File: src/rtl/bss_button_pkg.sv
// Shared definitions for the button event path: FSM state encoding, input
// polarity names and a small elaboration-time helper.
package bss_button_pkg;

  localparam logic [1:0] ST_RELEASED  = 2'd0;
  localparam logic [1:0] ST_HELD      = 2'd1;
  localparam logic [1:0] ST_LONG_HELD = 2'd2;

  localparam string POL_LOW  = "LOW";
  localparam string POL_HIGH = "HIGH";

  function automatic int max_int(input int a, input int b);
    return (a > b) ? a : b;
  endfunction

endpackage

File: src/rtl/button_event_chan.sv
// One button channel: synchroniser, debounce counter and press/hold FSM.
// Auto-repeat while long-held is built only with BUTTON_EVENT_AUTOREPEAT_EN.
module button_event_chan
  import bss_button_pkg::*;
#(
  parameter string POLARITY      = POL_LOW,
  parameter int    TIMEOUT       = 50000,
  parameter int    TIMEOUT_WIDTH = 16,
  parameter int    LONG_PRESS    = 25000000,
  parameter int    LONG_WIDTH    = 25,
  parameter int    REPEAT        = 5000000
) (
  input  logic clk,
  input  logic reset_n,
  input  logic data_in,
  output logic data_out,
  output logic press,
  output logic release_pulse,
  output logic long_press,
  output logic held_long
);

  // Synchroniser resets to the idle pin level so a key held across reset
  // still has to travel the full synchroniser + debounce path.
  localparam logic IDLE_LEVEL = (POLARITY == POL_HIGH) ? 1'b0 : 1'b1;

  localparam logic [TIMEOUT_WIDTH-1:0] CNT_LAST  = TIMEOUT_WIDTH'(TIMEOUT - 1);
  localparam logic [LONG_WIDTH-1:0]    HOLD_LONG = LONG_WIDTH'(LONG_PRESS - 1);
  localparam logic [LONG_WIDTH-1:0]    HOLD_MAX  = '1;
`ifdef BUTTON_EVENT_AUTOREPEAT_EN
  localparam logic [LONG_WIDTH-1:0]    HOLD_REP  = LONG_WIDTH'(REPEAT - 1);
`endif

  if ((POLARITY != POL_LOW) && (POLARITY != POL_HIGH)) begin : g_bad_polarity
    $error("button_event_chan: POLARITY must be LOW or HIGH");
  end
  if ((longint'(1) << TIMEOUT_WIDTH) <= longint'(TIMEOUT)) begin : g_bad_timeout_width
    $error("button_event_chan: TIMEOUT_WIDTH too small for TIMEOUT");
  end
  if ((longint'(1) << LONG_WIDTH) <= longint'(max_int(LONG_PRESS, REPEAT))) begin : g_bad_long_width
    $error("button_event_chan: LONG_WIDTH too small for LONG_PRESS/REPEAT");
  end

  logic [1:0]               sync;
  logic                     raw_n;
  logic                     change;
  logic                     accept;
  logic [TIMEOUT_WIDTH-1:0] cnt;
  logic [1:0]               state;
  logic [LONG_WIDTH-1:0]    hold;

  assign raw_n  = sync[1] ^ IDLE_LEVEL;
  assign change = raw_n ^ data_out;
  assign accept = change && (cnt == CNT_LAST);

  // NOTE: all state here is sequential and uses <= so every read in this
  // block sees the pre-edge value regardless of statement order.
  always_ff @(posedge clk or negedge reset_n) begin
    if (!reset_n) begin
      sync          <= {2{IDLE_LEVEL}};
      cnt           <= '0;
      data_out      <= 1'b0;
      state         <= ST_RELEASED;
      hold          <= '0;
      press         <= 1'b0;
      release_pulse <= 1'b0;
      long_press    <= 1'b0;
      held_long     <= 1'b0;
    end else begin
      sync <= {sync[0], data_in};

      if (!change || accept) cnt <= '0;
      else                   cnt <= cnt + 1'b1;

      if (accept) data_out <= ~data_out;

      // Event pulses default low and are raised only on the cycle they fire.
      press         <= 1'b0;
      release_pulse <= 1'b0;
      long_press    <= 1'b0;

      case (state)
        ST_RELEASED: begin
          if (accept) begin
            state <= ST_HELD;
            press <= 1'b1;
            hold  <= '0;
          end
        end
        ST_HELD: begin
          if (accept) begin
            state         <= ST_RELEASED;
            release_pulse <= 1'b1;
            hold          <= '0;
          end else if (hold == HOLD_LONG) begin
            state      <= ST_LONG_HELD;
            long_press <= 1'b1;
            held_long  <= 1'b1;
`ifdef BUTTON_EVENT_AUTOREPEAT_EN
            hold       <= '0;
`endif
          end else if (hold != HOLD_MAX) begin
            hold <= hold + 1'b1;
          end
        end
        ST_LONG_HELD: begin
          if (accept) begin
            state         <= ST_RELEASED;
            release_pulse <= 1'b1;
            held_long     <= 1'b0;
            hold          <= '0;
          end
`ifdef BUTTON_EVENT_AUTOREPEAT_EN
          else if (hold == HOLD_REP) begin
            press <= 1'b1;
            hold  <= '0;
          end else begin
            hold <= hold + 1'b1;
          end
`endif
        end
        default: begin
          state     <= ST_RELEASED;
          held_long <= 1'b0;
          hold      <= '0;
        end
      endcase
    end
  end

endmodule

File: src/rtl/button_event_ctrl.sv
// N-channel button event controller: debounced levels plus press, release and
// long-press pulses. Define BUTTON_EVENT_AUTOREPEAT_EN for auto-repeat presses.
module button_event_ctrl
  import bss_button_pkg::*;
#(
  parameter int    WIDTH         = 2,
  parameter string POLARITY      = POL_LOW,
  parameter int    TIMEOUT       = 50000,
  parameter int    TIMEOUT_WIDTH = 16,
  parameter int    LONG_PRESS    = 25000000,
  parameter int    LONG_WIDTH    = 25,
  parameter int    REPEAT        = 5000000
) (
  input  logic             clk,
  input  logic             reset_n,
  input  logic [WIDTH-1:0] data_in,
  output logic [WIDTH-1:0] data_out,
  output logic [WIDTH-1:0] press,
  output logic [WIDTH-1:0] release_pulse,
  output logic [WIDTH-1:0] long_press,
  output logic [WIDTH-1:0] held_long
);

  for (genvar i = 0; i < WIDTH; i++) begin : g_chan
    button_event_chan #(
      .POLARITY      (POLARITY),
      .TIMEOUT       (TIMEOUT),
      .TIMEOUT_WIDTH (TIMEOUT_WIDTH),
      .LONG_PRESS    (LONG_PRESS),
      .LONG_WIDTH    (LONG_WIDTH),
      .REPEAT        (REPEAT)
    ) u_chan (
      .clk           (clk),
      .reset_n       (reset_n),
      .data_in       (data_in[i]),
      .data_out      (data_out[i]),
      .press         (press[i]),
      .release_pulse (release_pulse[i]),
      .long_press    (long_press[i]),
      .held_long     (held_long[i])
    );
  end

endmodule

File: config.mk
export PLATFORM = asap7
export DESIGN_NAME = button_event_ctrl
export DESIGN_NICKNAME = d
export VERILOG_FILES = /design/src/rtl/bss_button_pkg.sv /design/src/rtl/button_event_chan.sv /design/src/rtl/button_event_ctrl.sv
export SDC_FILE = /design/constraint.sdc
export NUM_CORES = 1
export LEC_CHECK = 0
export BUFFER_PORTS_ARGS = -buffer_cell BUFx2_ASAP7_75t_R
export CAP_MARGIN = 5
export CORE_ASPECT_RATIO = 1.5
export CORE_UTILIZATION = 63
export CORNER = WC
export CTS_CLUSTER_SIZE = 20
export DETAILED_ROUTE_END_ITERATION = 10
export PLACE_DENSITY = 0.78
export SLEW_MARGIN = 20
export SYNTH_ARGS = -nofsm -noshare
export SYNTH_HDL_FRONTEND = slang
export SYNTH_SLANG_ARGS = --single-unit
File: constraint.sdc
# times in ps, capacitances in fF
create_clock -name clk -period 595 [get_ports clk]
set_input_delay 59.5 -clock clk [delete_from_list [all_inputs] [get_ports clk]]
set_output_delay 59.5 -clock clk [all_outputs]
set_load 2 [all_outputs]
==> flow_summary.json, run 1 <==
{
  "outcome": "completed",
  "cp-start-kind": "flop",
  "die_w_um": 11.4,
  "grt_max_degree": 57,
  "maxCapViolCount": 0,
  "synth_top_area_share_pct": 45.2,
  "finalSetupTns_ps": 0,
  "synth_ff_type": "DFFASRHQNx1",
  "grt_pass1_wl_um": 2530,
  "drt_iter0_drc": 179,
  "end_kind": "flop",
  "p_int_uw": 122,
  "rows": 52,
  "leakagePower_nw": 985,
  "dpl.hpwl_um": 1110,
  "ys_seq_area_share_pct": 45.2,
  "die_area_um2": 184,
  "worstSkewPairLatency_ps": 97,
  "clock-skew-final_ps": 7.55,
  "slew_headroom_pct": 37.3,
  "hold_start": "data_in[1]",
  "synth_area_leader_cell": "DFFASRHQNx1",
  "multi_input_area_um2": 40.0,
  "wl_per_cell_um": 1.78,
  "die_height_um": 16.1,
  "overflow": 0,
  "min_period_ps": 583,
  "clkTransAtPathRegs_ps": 43,
  "io_pins": 14,
  "cts_tree": "built",
  "worstSetupStartpoint": "g_chan[1].u_chan.hold[3]$_DFFE_PN0P_",
  "synth_cell_type_count": 37,
  "critical-path-top-delay-family": "simple AND/OR/NAND/NOR gates",
  "fillers": 675,
  "reg2reg_from": "g_chan[1].u_chan.hold[3]$_DFFE_PN0P_",
  "max_freq_mhz": 1710,
  "cts_root_buffer": "BUFx4",
  "fin_crit_sh_pct": 98.0,
  "regArea_um2": 37.9,
  "hold_viol_final": 0,
  "p_per_area_mw_per_mm2": 1950,
  "p_clk_share_pct": 45.4,
  "rsz0062_at_grt": "no",
  "netlist_area_um2": 83.9,
  "num_vias": 5837,
  "finalSetupViolCount": 0,
  "clk_path_buf_depth": 2,
  "fin_ws_ps": 11.7,
  "synthTopCellsByArea": "DFFASRHQNx1, NAND2x1, OR3x1",
  "nNetsFinal": 732,
  "clock-sinks": 100,
  "yosys_warnings": 1,
  "wl_um": 1490,
  "worst-path-buf-inv": 1,
  "cts_buffers": 9,
  "cp_slowest_cell": "DFFASRHQNx1",
  "io_buffers": 13,
  "place_ws_ps": 22.8,
  "dr.pass1.iters": 4,
  "grt_use_total_pct": 10.1,
  "grt_pass1_vias": 5656,
  "area_growth_pct": 12.7,
  "synth_area_per_cell_um2": 0.141,
  "path_cells": "OR5x1 > OR4x2 > NOR3x1 > OA21x2 > NOR2x1 > BUFx2 > AOI22x1",
  "hp-class": "in2reg",
  "worstPathRequired_ps": 659,
  "drive_above_1_share_pct": 23.2,
  "report.final.slew_viol_count": 0,
  "p_sw_share_pct": 33.4,
  "antenna_cells": 0,
  "cp.arrival_ps": 647,
  "worst_pin_slew_ps": 201,
  "critPathMaxFanout": 11,
  "routabilityCongestion": 0.566,
  "path_class": "reg2reg",
  "seqPwrFrac_pct": 47.6,
  "switchingPower_uw": 61.7,
  "core_area_um2": 132,
  "async_flop_share_pct": 100,
  "syn_inst": 595,
  "p_comb_share_pct": 7.0,
  "viasPerCell": 6.97,
  "ys_seq_elements": 100,
  "max_stage_delay_ps": 120,
  "initial_core_util_pct": 63.6,
  "hold_ws_ps": 10.3,
  "vdd_drop_max_mv": 1.01,
  "ant_nets": 0,
  "htreeDepth": 3,
  "post-route-drc-count": 0
}
flip-flops by register name, summed over array words and instances (netlist names):
register / count
g_chan.u_chan.cnt: 32
g_chan.u_chan.data_out: 2
g_chan.u_chan.held_long: 2
g_chan.u_chan.hold: 50
g_chan.u_chan.long_press: 2
g_chan.u_chan.press: 2
g_chan.u_chan.release_pulse: 2
g_chan.u_chan.state: 4
g_chan.u_chan.sync: 4
power groups by stage:
stage | registers, mW | clock network, mW | logic [mW]
2_1_floorplan | 0.0914 | 0 | 0.00717
3_3_place_gp | 0.0908 | 0 | 0.0122
3_5_place_dp | 0.0908 | 0 | 0.0123
4_1_cts | 0.0878 | 0.0849 | 0.0128
5_1_grt | 0.0879 | 0.0896 | 0.0139
6_report | 0.0878 | 0.0837 | 0.0129
per-layer routing:
metal,share of wire (%),GRT usage [%],wire length (um)
M2,33,20.6,486
M3,59,24.1,887
M4,6.5,1.75,97
M5,1.6,2.20,24
M6,0,0,0
M7,0,0,0
cell type report:
| type | instances | share of cell area [%] |
|---|---|---|
| timing repair buffer | 68 | 5.41 |
| tie | 100 | 4.63 |
| inverter | 56 | 2.59 |
| clock inverter | 5 | 0.447 |
| clock buffer | 11 | 1.26 |
| sequential | 100 | 40.1 |
| tap | 104 | 3.21 |
| multi-input combinational | 393 | 42.4 |
Yosys cell counts (8+ instances only):
cell type	instances
DFFASRHQNx1	100
INVx1	56
NAND2x1	53
OR3x1	52
AND3x1	44
BUFx2	37
OR4x1	31
AND2x2	23
OR2x2	23
AO21x1	22
AOI22x1	19
NOR2x1	19
OA21x2	18
OR5x1	15
OAI21x1	12
AO32x1	8
per-stage QoR:
stage	area (um2)	total power, mW	instances	util (%)
after floorplan	88.2	0.0986	694	-
after global placement	92.4	0.103	815	70.1
after detailed placement	92.4	0.103	815	70.1
after CTS	94.4	0.185	836	71.6
after global routing	94.5	0.191	837	71.7
final	94.5	0.184	837	71.7
cells in the final DEF (no fill, tap or decap), types with 8 or more instances in the layout:
master       count
DFFASRHQNx1    100
OR5x1           15
OAI21x1         12
AND3x1          44
NAND2x1         52
BUFx4           10
OA21x2          18
AND2x2          23
OR4x1           31
INVx1           56
TIEHIx1        100
BUFx2           63
AO32x1           8
OR2x2           23
NOR2x1          19
OR3x1           52
AO21x1          22
AOI22x1         19
path summary, 6_finish.rpt:
path,cells past startpoint,endpoint,slack (ps)
worst min register to register,1,g_chan[1].u_chan.sync[1]$_DFF_PN1_,63
max in group asynchronous,3,g_chan[0].u_chan.hold[9]$_DFFE_PN0P_,405
worst max register to register,7,g_chan[1].u_chan.hold[22]$_DFFE_PN0P_,12
worst min-delay path,3,g_chan[1].u_chan.sync[0]$_DFF_PN1_,10
min in group asynchronous,2,g_chan[1].u_chan.hold[20]$_DFFE_PN0P_,16
worst max-delay path,7,g_chan[1].u_chan.hold[22]$_DFFE_PN0P_,12
logic make-up (layout without fill, tap and decap cells):
| family | after synthesis | after routing | synth area share [%] |
|---|---|---|---|
| buffers and inverters | 101 | 140 | 7.11 |
| xor gates and xnor gates | 8 | 8 | 1.53 |
| AOI/OAI and AO/OA | 101 | 101 | 14.3 |
| and+or+nand+nor | 284 | 284 | 31.9 |
| other | 1 | 100 | 0.0521 |
| DFF | 100 | 100 | 45.2 |
timing repair:
action / 4_1_cts / 5_1_grt
hold buffers: 5 / 0
resized for setup: 0 / 1
setup buffers: 0 / 1
endpoints found under the setup margin: 0 / 11
endpoints found under the hold margin: 25 / 0
tightest hold or removal path, delay by kind of cell:
kind / cells / cell delay (ps)
buffers and inverters: 3 / 76
No activity file was read; power rests on OpenSTA's default activity.
==> inputs of run 2 (changes only) <==
--- a/config.mk
+++ b/config.mk
@@ -13,6 +13,7 @@
 export CTS_CLUSTER_SIZE = 20
 export DETAILED_ROUTE_END_ITERATION = 10
 export PLACE_DENSITY = 0.78
+export REMOVE_ABC_BUFFERS = 1
 export SLEW_MARGIN = 20
 export SYNTH_ARGS = -nofsm -noshare
 export SYNTH_HDL_FRONTEND = slang
==> run 2 against run 1 <==
Effect of this change:
- sequential share of layout area about the same
- sequential power is 0.5% higher
- register-to-register slack better by 5 ps
- first-iteration DRC count decreased by 21%
- worst hold slack better by 11 ps
==> flow_summary.json, run 2 (synthesis gave the netlist of run 1 again) <==
{
  "core_area_um2": 132,
  "report.final.slew_viol_count": 0,
  "grt_pass1_vias": 5716,
  "m4_length_um": 99,
  "nNetsFinal": 730,
  "fin_area_um2": 94.6,
  "dpl.hpwl_um": 1130,
  "mostFrequentLayoutCells": "DFFASRHQNx1, TIEHIx1, BUFx2",
  "regArea_um2": 37.9,
  "antenna_cells": 0,
  "viasPerCell": 7.02,
  "worst_pin_slew_ps": 227,
  "grt_max_degree": 62,
  "maxCapViolCount": 0,
  "clock-sinks": 100,
  "clock-skew-final_ps": 8.90,
  "hp-class": "in2async",
  "io_buffers": 13,
  "largest_reg_flops": 50,
  "max_freq_mhz": 1730,
  "cp.arrival_ps": 643,
  "cp-start-kind": "flop",
  "num_vias": 5862,
  "grt_use_total_pct": 10.2,
  "slew_headroom_pct": 29.0,
  "post-route-drc-count": 0,
  "die_w_um": 11.4,
  "cts_tree": "built",
  "die_height_um": 16.1,
  "finalSetupViolCount": 0,
  "end_kind": "flop",
  "die_area_um2": 184,
  "power_uw": 185,
  "vdd_drop_max_mv": 1.03,
  "drt_iter0_drc": 141,
  "clk_path_buf_depth": 2,
  "cts_root_buffer": "BUFx4",
  "overflow": 0,
  "rows": 52,
  "multi_input_area_um2": 40.0,
  "p_per_area_mw_per_mm2": 1960,
  "post-route-util_pct": 71.7,
  "worstSkewPairLatency_ps": 100,
  "min_period_ps": 579,
  "route.m3.wl_um": 907,
  "final_cells": 835,
  "ant_nets": 0,
  "wl_um": 1510,
  "routabilityCongestion": 0.563,
  "rsz0062_at_grt": "no",
  "placed_cell_area_um2": 91.9,
  "cts_buffers": 9,
  "io_pins": 14,
  "leakagePower_nw": 981,
  "top_regs": "g_chan.u_chan.hold (50), g_chan.u_chan.cnt (32)",
  "path_class": "reg2reg",
  "area_growth_pct": 12.7,
  "htreeDepth": 3,
  "wl_m2_um": 477,
  "rrSetupSlack_ps": 16,
  "outcome": "completed",
  "dp_cells": 809,
  "initial_core_util_pct": 63.6,
  "largest-register": "g_chan.u_chan.hold",
  "worstPathRequired_ps": 659,
  "dr.pass1.iters": 4,
  "wl_per_cell_um": 1.81,
  "drive_above_1_share_pct": 22.8,
  "fin_crit_sh_pct": 97.2,
  "critPathMaxFanout": 9,
  "fillers": 702,
  "grt_pass1_wl_um": 2550,
  "hold_viol_final": 0,
  "clkTransAtPathRegs_ps": 47
}
==> run 2: cell count changes in the layout (fill, tap and decap cells not counted), sizes merged <==
cell     change
INV          +1
CKINVDC      +1
BUF          -4
==> run 2: repair_timing <==
| item | 4_1_cts | 5_1_grt |
|---|---|---|
| hold buffers | 4 | 3 |
| setup buffers | 3 | 0 |
| endpoints found under the hold margin | 2 | 15 |
| resized for setup | 0 | 0 |
| endpoints found under the setup margin | 3 | 0 |
==> run 2: final cells by class <==
class	instances	area share, %
clock buffer	9	0.971
clock inverter	7	0.987
inverter	56	2.59
multi-input combinational	393	42.3
sequential	100	40.1
tap	104	3.21
tie	100	4.63
timing repair buffer	66	5.24
==> run 2: layer usage <==
metal  up-vias  part of all wire (%)  GRT usage (%)
M1        2244                     -              -
M2        3284                    32           19.8
M3         303                    60           25.1
M4          31                   6.5           1.77
M5           0                   2.0           2.40
M6           0                     0              0
M7           -                     0              0
==> run 2: metrics by stage <==
step,setup TNS (ps),setup slack (ps),hold slack [ps]
after floorplan,-882,-55.1,16.7
after global placement,0,20.1,66.2
after detailed placement,0,8.46,66.4
after CTS,0,18.4,0.186
after global routing,0,1.29,20.9
final,0,16.4,21.3
==> run 2: worst paths after layout <==
path	start	end	depth (start not counted)
worst max-delay path	g_chan[1].u_chan.hold[0]$_DFFE_PN0P_	g_chan[1].u_chan.hold[22]$_DFFE_PN0P_	6
worst min-delay path	reset_n	g_chan[0].u_chan.cnt[15]$_DFF_PN0_	2
worst max register to register	g_chan[1].u_chan.hold[0]$_DFFE_PN0P_	g_chan[1].u_chan.hold[22]$_DFFE_PN0P_	6
worst min register to register	g_chan[0].u_chan.sync[0]$_DFF_PN1_	g_chan[0].u_chan.sync[1]$_DFF_PN1_	1
max in group asynchronous	reset_n	g_chan[0].u_chan.hold[11]$_DFFE_PN0P_	3
min in group clk	data_in[1]	g_chan[1].u_chan.sync[0]$_DFF_PN1_	4
==> run 2: worst max-delay path, stage by stage, from the launching register on <==
cell and delay (ps):
DFFASRHQNx1 120, OR5x1 95, OR4x2 91, OR2x2 65
OR4x1 83, OR4x1 67, AOI22x1 24
==> run 2: report_power, final <==
group / switching [mW] / internal, mW
combinational: 0.00865 / 0.00293
clock: 0.0565 / 0.0278
sequential: 0.000979 / 0.0870
total: 0.0661 / 0.118
==> inputs of run 3 (changes only) <==
--- a/config.mk
+++ b/config.mk
@@ -7,7 +7,6 @@
 export LEC_CHECK = 0
 export BUFFER_PORTS_ARGS = -buffer_cell BUFx2_ASAP7_75t_R
 export CAP_MARGIN = 5
-export CORE_ASPECT_RATIO = 1.5
 export CORE_UTILIZATION = 63
 export CORNER = WC
 export CTS_CLUSTER_SIZE = 20
==> run 3 against run 2 <==
Effect of this change:
- sequential power hardly changed
- cell area increased by 0.60%
- clock power rose by 2.8%
- register-to-register slack worse by 7 ps
- first-iteration DRC count increased by 20%
- global-route usage is 0.42 points higher
- clock skew down 0.74 ps
- critical endpoint is now g_chan[1].u_chan.hold[11]$_DFFE_PN0P_
- highest routed layer unchanged
==> flow_summary.json, run 3 (synthesis gave the netlist of run 1 again) <==
{
  "outcome": "completed",
  "cts_buffers": 9,
  "power_uw": 189,
  "worst-path-buf-inv": 1,
  "drive_above_1_share_pct": 23.7,
  "fillers": 653,
  "largest-register": "g_chan.u_chan.hold",
  "cp-start-kind": "flop",
  "clkTransAtPathRegs_ps": 46,
  "num_vias": 6082,
  "grt_pass1_vias": 5401,
  "fin_area_um2": 95.1,
  "die_height_um": 13.5,
  "rr_worst_depth": 7,
  "worstSkewPairLatency_ps": 99,
  "cts_root_buffer": "BUFx4",
  "post-route-drc-count": 0,
  "critPathMaxFanout": 28,
  "die_w_um": 13.5,
  "clock-sinks": 100,
  "use_m4_pct": 3.07,
  "leakagePower_nw": 998,
  "grt_max_degree": 70,
  "path_class": "reg2reg",
  "cp.arrival_ps": 681,
  "crit_cells": 7,
  "finalSetupViolCount": 0,
  "finalSetupTns_ps": 0,
  "slew_headroom_pct": 51.5,
  "top_usage_layer": "M2",
  "initial_core_util_pct": 64.3,
  "max_freq_mhz": 1710,
  "ant_nets": 0,
  "reg2reg_from": "g_chan[1].u_chan.cnt[0]$_DFF_PN0_",
  "path_cells": "OR4x1 > OR5x1 > OA31x2 > BUFx3 > AND2x2 > OR4x1 > OA21x2",
  "nNetsFinal": 738,
  "dp_cells": 790,
  "dpl.hpwl_um": 1070,
  "final_cells": 822,
  "clk_path_buf_depth": 2,
  "vdd_drop_max_mv": 1.24,
  "clock-skew-final_ps": 8.16,
  "worst_pin_slew_ps": 155,
  "post-route-util_pct": 72.9,
  "grt_use_total_pct": 10.6,
  "antenna_cells": 0,
  "rrSetupSlack_ps": 9,
  "routabilityCongestion": 0.563,
  "top_regs": "g_chan.u_chan.hold (50), g_chan.u_chan.cnt (32)",
  "die_area_um2": 183,
  "core_area_um2": 130,
  "regArea_um2": 37.9,
  "area_growth_pct": 13.4,
  "hp-class": "in2reg",
  "endpoint": "g_chan[1].u_chan.hold[11]$_DFFE_PN0P_",
  "min_period_ps": 586,
  "wl_per_cell_um": 1.89,
  "report.final.slew_viol_count": 0,
  "max_stage_delay_ps": 116,
  "rsz0062_at_grt": "no",
  "hold_viol_final": 0,
  "mostFrequentLayoutCells": "DFFASRHQNx1, TIEHIx1, BUFx2",
  "overflow": 0,
  "use_m2_pct": 26.1,
  "drt_iter0_drc": 169,
  "grt_use_m3_pct": 21.6,
  "p_per_area_mw_per_mm2": 1990,
  "viasPerCell": 7.40,
  "maxCapViolCount": 0,
  "dr.pass1.iters": 4,
  "cts_tree": "built",
  "fin_crit_sh_pct": 98.4,
  "io_pins": 14,
  "placed_cell_area_um2": 91.4,
  "htreeDepth": 3,
  "rr_endpoint": "g_chan[1].u_chan.hold[11]$_DFFE_PN0P_",
  "worstSetupStartpoint": "g_chan[1].u_chan.cnt[0]$_DFF_PN0_",
  "io_buffers": 13,
  "grt_pass1_wl_um": 2540,
  "largest_reg_flops": 50,
  "multi_input_area_um2": 40.2,
  "wl_um": 1560,
  "path_common_cell": "OR4x1",
  "cp_slowest_cell": "DFFASRHQNx1",
  "critical-path-top-delay-family": "simple AND/OR/NAND/NOR gates",
  "rows": 42,
  "worstPathRequired_ps": 690,
  "end_kind": "flop"
}
-- run 3: timing repair --
action | 4_1_cts | 5_1_grt
setup endpoints to repair | 9 | 15
setup buffers | 0 | 5
hold endpoints to repair | 2 | 19
cloned | 1 | 0
gates resized for setup | 0 | 1
hold buffers | 4 | 5
-- run 3: layout make-up --
type | instances | area share (%)
clock buffers | 11 | 1.33
repair buffers | 73 | 6.15
tie cells | 100 | 4.60
clock inverters | 4 | 0.644
inverters | 56 | 2.58
flip-flops and latches | 100 | 39.9
well taps | 84 | 2.58
multi-input cells | 394 | 42.3
-- run 3: worst min-delay path by stage --
stage,start,end,slack (ps),depth (start not counted)
4_1_cts,data_in[0],g_chan[0].u_chan.sync[0]$_DFF_PN1_,6,3
3_5_place_dp,data_in[1],g_chan[1].u_chan.sync[0]$_DFF_PN1_,66,1
3_3_place_gp,data_in[0],g_chan[0].u_chan.sync[0]$_DFF_PN1_,66,1
5_1_grt,data_in[1],g_chan[1].u_chan.sync[0]$_DFF_PN1_,3,3
6_report,data_in[1],g_chan[1].u_chan.sync[0]$_DFF_PN1_,11,3
2_1_floorplan,reset_n,g_chan[0].u_chan.sync[0]$_DFF_PN1_,17,0
-- run 3: tightest hold or removal path, stage by stage --
cell   delay [ps]
BUFx2          24
BUFx2          26
BUFx2          26
-- run 3: power breakdown --
group	internal (mW)	leakage, nW	switching [mW]
combinational	0.00409	787	0.00949
clock	0.0337	28.1	0.0530
sequential	0.0871	183	0.000644
-- run 3: stage by stage --
stage	setup WS (ps)	hold slack (ps)
floorplan	-55.1	16.7
global placement	15.5	66.4
detailed placement	3.35	66.5
CTS	9.40	5.93
global route	1.21	3.21
finish	9.33	10.5
-- run 3: routing by layer --
metal,routed length [um],up-vias
M5,15,0
M1,-,2260
M3,796,466
M6,0,0
M4,189,16
M2,554,3340
M7,0,-
